--- config.mk ---
export PLATFORM = ihp-sg13g2
export DESIGN_NAME = reorder_buffer
export DESIGN_NICKNAME = d
export VERILOG_FILES = /design/src/rtl/reorder_buffer.sv
export SDC_FILE = /design/constraint.sdc
export NUM_CORES = 2
export LEC_CHECK = 0
export ABC_AREA = 1
export BUFFER_PORTS_ARGS = -buffer_cell sg13g2_buf_2
export CAP_MARGIN = 20
export CORE_MARGIN = 24
export CORE_UTILIZATION = 60
export CTS_CLUSTER_DIAMETER = 100
export CTS_CLUSTER_SIZE = 6
export DETAILED_ROUTE_END_ITERATION = 10
export PLACE_DENSITY = 0.87
export SLEW_MARGIN = 5
export SYNTH_ARGS = -nofsm -noshare
export SYNTH_HDL_FRONTEND = slang
export SYNTH_SLANG_ARGS = --single-unit
--- constraint.sdc ---
create_clock -name clk -period 2.9 [get_ports clk]
set_input_delay 0.58 -clock clk [delete_from_list [all_inputs] [get_ports clk]]
set_output_delay 0.58 -clock clk [all_outputs]
set_load 0.005 [all_outputs]
--- src/rtl/reorder_buffer.sv ---
// Dual-issue, dual-retire reorder buffer: allocates up to two renamed instructions per cycle,
// accepts one writeback per cycle and retires up to two completed entries strictly in order.
module reorder_buffer #(
    parameter int DEPTH = 16,
    parameter int IDXW  = 4
) (
    input  logic            clk,
    input  logic            rst_n,
    input  logic            alloc_valid_1,
    input  logic            alloc_valid_2,
    input  logic [4:0]      alloc_rd_1,
    input  logic [4:0]      alloc_rd_2,
    input  logic [5:0]      alloc_pd_1,
    input  logic [5:0]      alloc_pd_2,
    input  logic [5:0]      alloc_old_pd_1,
    input  logic [5:0]      alloc_old_pd_2,
    output logic            alloc_ready,
    output logic [IDXW-1:0] rob_idx_1,
    output logic [IDXW-1:0] rob_idx_2,
    input  logic            complete_valid,
    input  logic [IDXW-1:0] complete_idx,
    input  logic [31:0]     complete_value,
    output logic            retire_valid_1,
    output logic            retire_valid_2,
    output logic [4:0]      retire_rd_1,
    output logic [4:0]      retire_rd_2,
    output logic [5:0]      retire_pd_1,
    output logic [5:0]      retire_pd_2,
    output logic [5:0]      retire_old_pd_1,
    output logic [5:0]      retire_old_pd_2,
    output logic [31:0]     retire_value_1,
    output logic [31:0]     retire_value_2,
    output logic [IDXW:0]   count,
    output logic            empty,
    output logic            full
);

    localparam logic [IDXW:0] ALLOC_LIMIT = (IDXW+1)'(DEPTH - 2);
    localparam logic [IDXW:0] FULL_COUNT  = (IDXW+1)'(DEPTH);

    logic [DEPTH-1:0] busy;
    logic [DEPTH-1:0] done;
    logic [4:0]       ent_rd     [DEPTH];
    logic [5:0]       ent_pd     [DEPTH];
    logic [5:0]       ent_old_pd [DEPTH];
    logic [31:0]      ent_value  [DEPTH];

    logic [IDXW-1:0] head;
    logic [IDXW-1:0] tail;
    logic [IDXW-1:0] head_p1;
    logic [IDXW-1:0] tail_p1;
    logic            do_alloc_1;
    logic            do_alloc_2;
    logic            do_retire_1;
    logic            do_retire_2;
    logic            do_complete;
    logic [IDXW:0]   n_alloc;
    logic [IDXW:0]   n_retire;

    assign head_p1     = head + IDXW'(1);
    assign tail_p1     = tail + IDXW'(1);
    assign alloc_ready = (count <= ALLOC_LIMIT);
    assign rob_idx_1   = tail;
    assign rob_idx_2   = tail_p1;
    assign empty       = (count == '0);
    assign full        = (count == FULL_COUNT);

    // Slot 2 only rides along with slot 1, so allocation is always contiguous from tail.
    assign do_alloc_1  = alloc_ready && alloc_valid_1;
    assign do_alloc_2  = do_alloc_1 && alloc_valid_2;
    assign do_retire_1 = busy[head] && done[head];
    assign do_retire_2 = do_retire_1 && busy[head_p1] && done[head_p1];
    assign do_complete = complete_valid && busy[complete_idx]
                         && !(do_alloc_1 && (complete_idx == tail))
                         && !(do_alloc_2 && (complete_idx == tail_p1));

    assign n_alloc  = {{IDXW{1'b0}}, do_alloc_1}  + {{IDXW{1'b0}}, do_alloc_2};
    assign n_retire = {{IDXW{1'b0}}, do_retire_1} + {{IDXW{1'b0}}, do_retire_2};

    always_ff @(posedge clk or negedge rst_n) begin
        if (!rst_n) begin
            busy  <= '0;
            done  <= '0;
            head  <= '0;
            tail  <= '0;
            count <= '0;
        end else begin
            if (do_complete) begin
                done[complete_idx] <= 1'b1;
            end
            if (do_retire_1) begin
                busy[head] <= 1'b0;
                done[head] <= 1'b0;
            end
            if (do_retire_2) begin
                busy[head_p1] <= 1'b0;
                done[head_p1] <= 1'b0;
            end
            if (do_alloc_1) begin
                busy[tail] <= 1'b1;
                done[tail] <= 1'b0;
            end
            if (do_alloc_2) begin
                busy[tail_p1] <= 1'b1;
                done[tail_p1] <= 1'b0;
            end
            head  <= head + n_retire[IDXW-1:0];
            tail  <= tail + n_alloc[IDXW-1:0];
            count <= count + n_alloc - n_retire;
        end
    end

    // Payload storage needs no reset: it is only read from entries whose busy bit is set.
    always_ff @(posedge clk) begin
        if (do_complete) begin
            ent_value[complete_idx] <= complete_value;
        end
        if (do_alloc_1) begin
            ent_rd[tail]     <= alloc_rd_1;
            ent_pd[tail]     <= alloc_pd_1;
            ent_old_pd[tail] <= alloc_old_pd_1;
        end
        if (do_alloc_2) begin
            ent_rd[tail_p1]     <= alloc_rd_2;
            ent_pd[tail_p1]     <= alloc_pd_2;
            ent_old_pd[tail_p1] <= alloc_old_pd_2;
        end
    end

    always_ff @(posedge clk or negedge rst_n) begin
        if (!rst_n) begin
            retire_valid_1  <= 1'b0;
            retire_valid_2  <= 1'b0;
            retire_rd_1     <= '0;
            retire_rd_2     <= '0;
            retire_pd_1     <= '0;
            retire_pd_2     <= '0;
            retire_old_pd_1 <= '0;
            retire_old_pd_2 <= '0;
            retire_value_1  <= '0;
            retire_value_2  <= '0;
        end else begin
            retire_valid_1 <= do_retire_1;
            retire_valid_2 <= do_retire_2;
            if (do_retire_1) begin
                retire_rd_1     <= ent_rd[head];
                retire_pd_1     <= ent_pd[head];
                retire_old_pd_1 <= ent_old_pd[head];
                retire_value_1  <= ent_value[head];
            end
            if (do_retire_2) begin
                retire_rd_2     <= ent_rd[head_p1];
                retire_pd_2     <= ent_pd[head_p1];
                retire_old_pd_2 <= ent_old_pd[head_p1];
                retire_value_2  <= ent_value[head_p1];
            end
        end
    end

endmodule

==> impl_summary.log <==
INFO  metric outcome = complete, but fails checks
INFO  metric violations = max-fanout violations
INFO  metric num-nets-final = 7016
INFO  metric worstHoldPathType = register to register
INFO  metric synth_seq_area_share = 0.527
INFO  metric grtUsageTotal = 0.170
INFO  metric num_vias = 50700
INFO  metric setup_tns = 0 ps
INFO  metric die_w = 427 um
INFO  metric clkSinkCount = just over 900
INFO  metric syn_area_per_cell = about 16 sq um
INFO  metric power.density_cell_area = ~550 nW/um^2
INFO  metric insertedDiodeCount = 0
INFO  metric synth_seq_cells = a little over 900
INFO  metric cp.depth = 12
INFO  metric critical_path.n_buffers_inverters = 4
INFO  metric cp_data_required_time = between 3000 and 4000 ps
INFO  metric drt_wl_total = 249000 um
INFO  metric initial_utilization = 0.608
INFO  metric synth_cell_type_count = 34
INFO  metric path_cells = inv_1 > nor4_1 > nor2_1 > nand2_1 > inv_1 > nand3_1 > nand3_1 > nor2_1 > nand2_1 > buf_4 > buf_1 > o21ai_1
INFO  metric netlist_instances = ~5500
INFO  metric dr_wl_metal4 = about 36000 um
INFO  metric dpl_worst_slack = roughly 90 ps
INFO  metric worstSkewPairLatency = 420 ps
INFO  metric gate_family_responsible_for_the_most_delay_along_the_worst_path = simple AND/OR/NAND/NOR gates
INFO  metric metal3WireLength = between 100000 and 150000 um
INFO  metric routed_via_density = around 7.3
INFO  metric critical_path.startpoint = count[1]
INFO  metric final_non_filler_cell_area = 105000 sq um
INFO  metric first_global_vias = 46700
INFO  metric rsz0062_at_grt = yes
INFO  metric number_of_max_fanout_violations_in_the_final_report = 1
INFO  metric reg2reg_setup_slack = approximately 150 ps
INFO  metric placement_rows = ~100
INFO  metric whs_path_depth = 2
INFO  metric cts-root-buf = buf_16
INFO  metric dp_hpwl = 184000 um
INFO  metric grt_max_degree = 17
INFO  metric worst-endpoint-arrival = just over 3000 ps
INFO  metric worstSetupEndpointType = register
INFO  metric p_leak = roughly 3200 nW
INFO  metric avgRoutedWirePerCell = between 30 and 40 um
INFO  metric setup.worst_path.start_class = register
INFO  metric placed_cells_incl_taps = 6734
INFO  metric critPathKind = register to register
INFO  metric clkTransAtPathRegs = ~20 ps
INFO  metric cp_endpoint = ent_value[3][16]
INFO  metric postSynth.topFlopCell = dfrbpq_1
INFO  metric final_period_minus_worst_setup_slack = 2750 ps
INFO  metric final.setup_skew = between 10 and 15 ps
INFO  metric sum_of_routed_wire_segments_on_metal2 = between 100000 and 150000 um
INFO  metric worst_slack = 145 ps
INFO  metric grt_pass1_wl = roughly 370000 um
INFO  metric timing.rr.start = count[1]
INFO  metric critical_path.max_fanout = 8
INFO  metric timing.fmax = ~0.36 GHz
INFO  metric final_setup_violations = 0
INFO  metric remaining_number_of_nets_flagged_by_the_antenna_check_after_routing = 0
INFO  metric floorplan.die_area = roughly 180000 sq um
INFO  metric final_hold_vio_count = 0
INFO  metric drt_drc_violations_left = 0
INFO  metric gr-usage-metal4 = 0.0367
INFO  metric placeableCoreArea = between 100000 and 150000 sq um
INFO  metric htreeDepth = 5
INFO  metric max-clock-path-buffers = 4
INFO  metric critical_path.slowest_cell = nand2_1
INFO  metric maxSlewHeadroom = 0.766
INFO  metric post_route_cells_drive_above_1_share = 0.0777
INFO  metric final_cell_mix = a22oi_1, dfrbpq_1, o21ai_1
INFO  metric io_pins = approximately 190
INFO  metric dr.pass1.iters = 5
INFO  metric worst-slew-pin-transition = 588 ps
INFO  metric yosys_warnings = 1
INFO  metric grt_antenna_before_repair = 0
INFO  metric drt_iter0_markers = 5815
INFO  metric finalMaxSlewViolations = 0
INFO  metric layout-area-overhead-vs-synth = 21.3%
INFO  metric ff2ff_path_depth = 12
INFO  metric gr-max-usage-layer = Metal2
INFO  metric gr-usage-metal3 = 0.264
INFO  metric die-height = between 400 and 500 um
INFO  metric peakVddDrop = 17700 uV
INFO  metric cts_made_buffers = just over 200
INFO  metric layout_commonest_cell = a22oi_1
INFO  metric worst_path_largest_cell_delay = ~500 ps
INFO  metric grt_overflow_total = 0
INFO  metric tritoncts = done
INFO  metric number_of_non_filler_instances_in_the_completed_layout = slightly below 7000
INFO  metric cts_setup_buffers = 0
INFO  metric dpl_cell_area = approximately 95000 sq um
INFO  metric syn_area = 86300 sq um
INFO  metric max-cap-violations = 0
INFO  metric num_tap_cells = 0
INFO  metric gp_congestion = 0.595
INFO  metric globalRoutemetal2Util = 0.392
INFO  metric final_min_period_over_clock_period = 0.950
INFO  metric r2r_end = ent_value[3][16]
INFO  metric place.port_buffers = 190
final cells by class:
class	count	area, sq um
Clock buffer	209	9480
Clock inverter	3	23.6
Fill cell	5647	37200
Inverter	378	2140
Multi-Input combinational cell	3618	33800
Sequential cell	929	45500
Tie cell	784	5690
Timing Repair Buffer	1025	8090
through the flow:
stage	power [mW]	utilization	hold WS, ps
after global routing	60.0	0.738	311
after floorplan	35.6	-	272
after CTS	57.3	0.738	298
after detailed placement	42.1	0.671	289
after global placement	41.3	0.671	279
final	58.1	0.738	298
report_power, final:
| part | internal [mW] | switching [mW] |
|---|---|---|
| sequential | 24.2 | 2.85 |
| clock | 10.5 | 4.59 |
| combinational | 5.29 | 10.7 |
| total | 39.9 | 18.1 |
synth_stat cells (2+ instances only):
library cell	count	area, sq um
a22oi_1	935	10100
dfrbpq_1	929	45500
o21ai_1	841	7630
nand2_1	831	6030
buf_1	375	2720
inv_1	348	1890
a21oi_1	294	2670
nor2_1	200	1450
nand3_1	171	1550
buf_2	157	1420
a221oi_1	100	1450
and2_1	37	336
a21o_1	30	381
nor2b_1	28	254
nor3_1	28	254
inv_2	26	189
nand4_1	24	261
mux2_1	23	417
buf_8	20	472
xnor2_1	20	290
buf_4	19	276
nor4_1	19	207
nand2_2	13	142
nor2_2	9	98.0
nand2b_1	6	54.4
xor2_1	3	43.5
a21oi_2	2	29.0
inv_4	2	21.8
inv_8	2	36.3
tightest hold or removal path, stage by stage (launching register included):
cell and delay (ps):
dfrbpq_1 170, inv_1 30, a21oi_1 50
sequential cells by signal, summed over array words and instances, names as in the netlist:
name	flops
retire_valid_1	1
retire_rd_1	5
ent_pd	96
retire_valid_2	1
retire_value_2	32
ent_old_pd	96
done	16
ent_rd	80
retire_rd_2	5
ent_value	512
retire_value_1	32
busy	16
count	5
head	4
retire_old_pd_1	6
rob_idx_1	4
retire_old_pd_2	6
retire_pd_2	6
retire_pd_1	6
worst min-delay path by stage:
| stage | slack, ps | start | end |
|---|---|---|---|
| after floorplan | 270 | done[12] | done[12] |
| after global placement | 280 | retire_value_2[14] | retire_value_2[14] |
| after detailed placement | 290 | retire_value_2[21] | retire_value_2[21] |
| after CTS | 300 | complete_value[12] | ent_value[13][12] |
| after global routing | 310 | retire_value_2[24] | retire_value_2[24] |
| final | 300 | retire_value_2[24] | retire_value_2[24] |
metal layers:
metal / part of all wire / vias to the layer above
Metal5: 0.013 / -
Metal4: 0.15 / 252
Metal3: 0.43 / 4825
Metal2: 0.41 / 23200
Metal1: - / 22500
kinds of logic after synthesis:
family	after synthesis	share of synthesized area
AOI/OAI and AO/OA	2202	0.258
other	1	0.0000841
DFF	929	0.527
and+or+nand+nor	1370	0.124
muxes	23	0.00484
buffers and inverters	949	0.0815
xor gates and xnor gates	23	0.00387
repair_timing:
item | CTS | global route
endpoints found under the setup margin | 0 | 7
hold buffers | 0 | 0
resized for setup | 0 | 1
(Power assumes the default switching activity.)
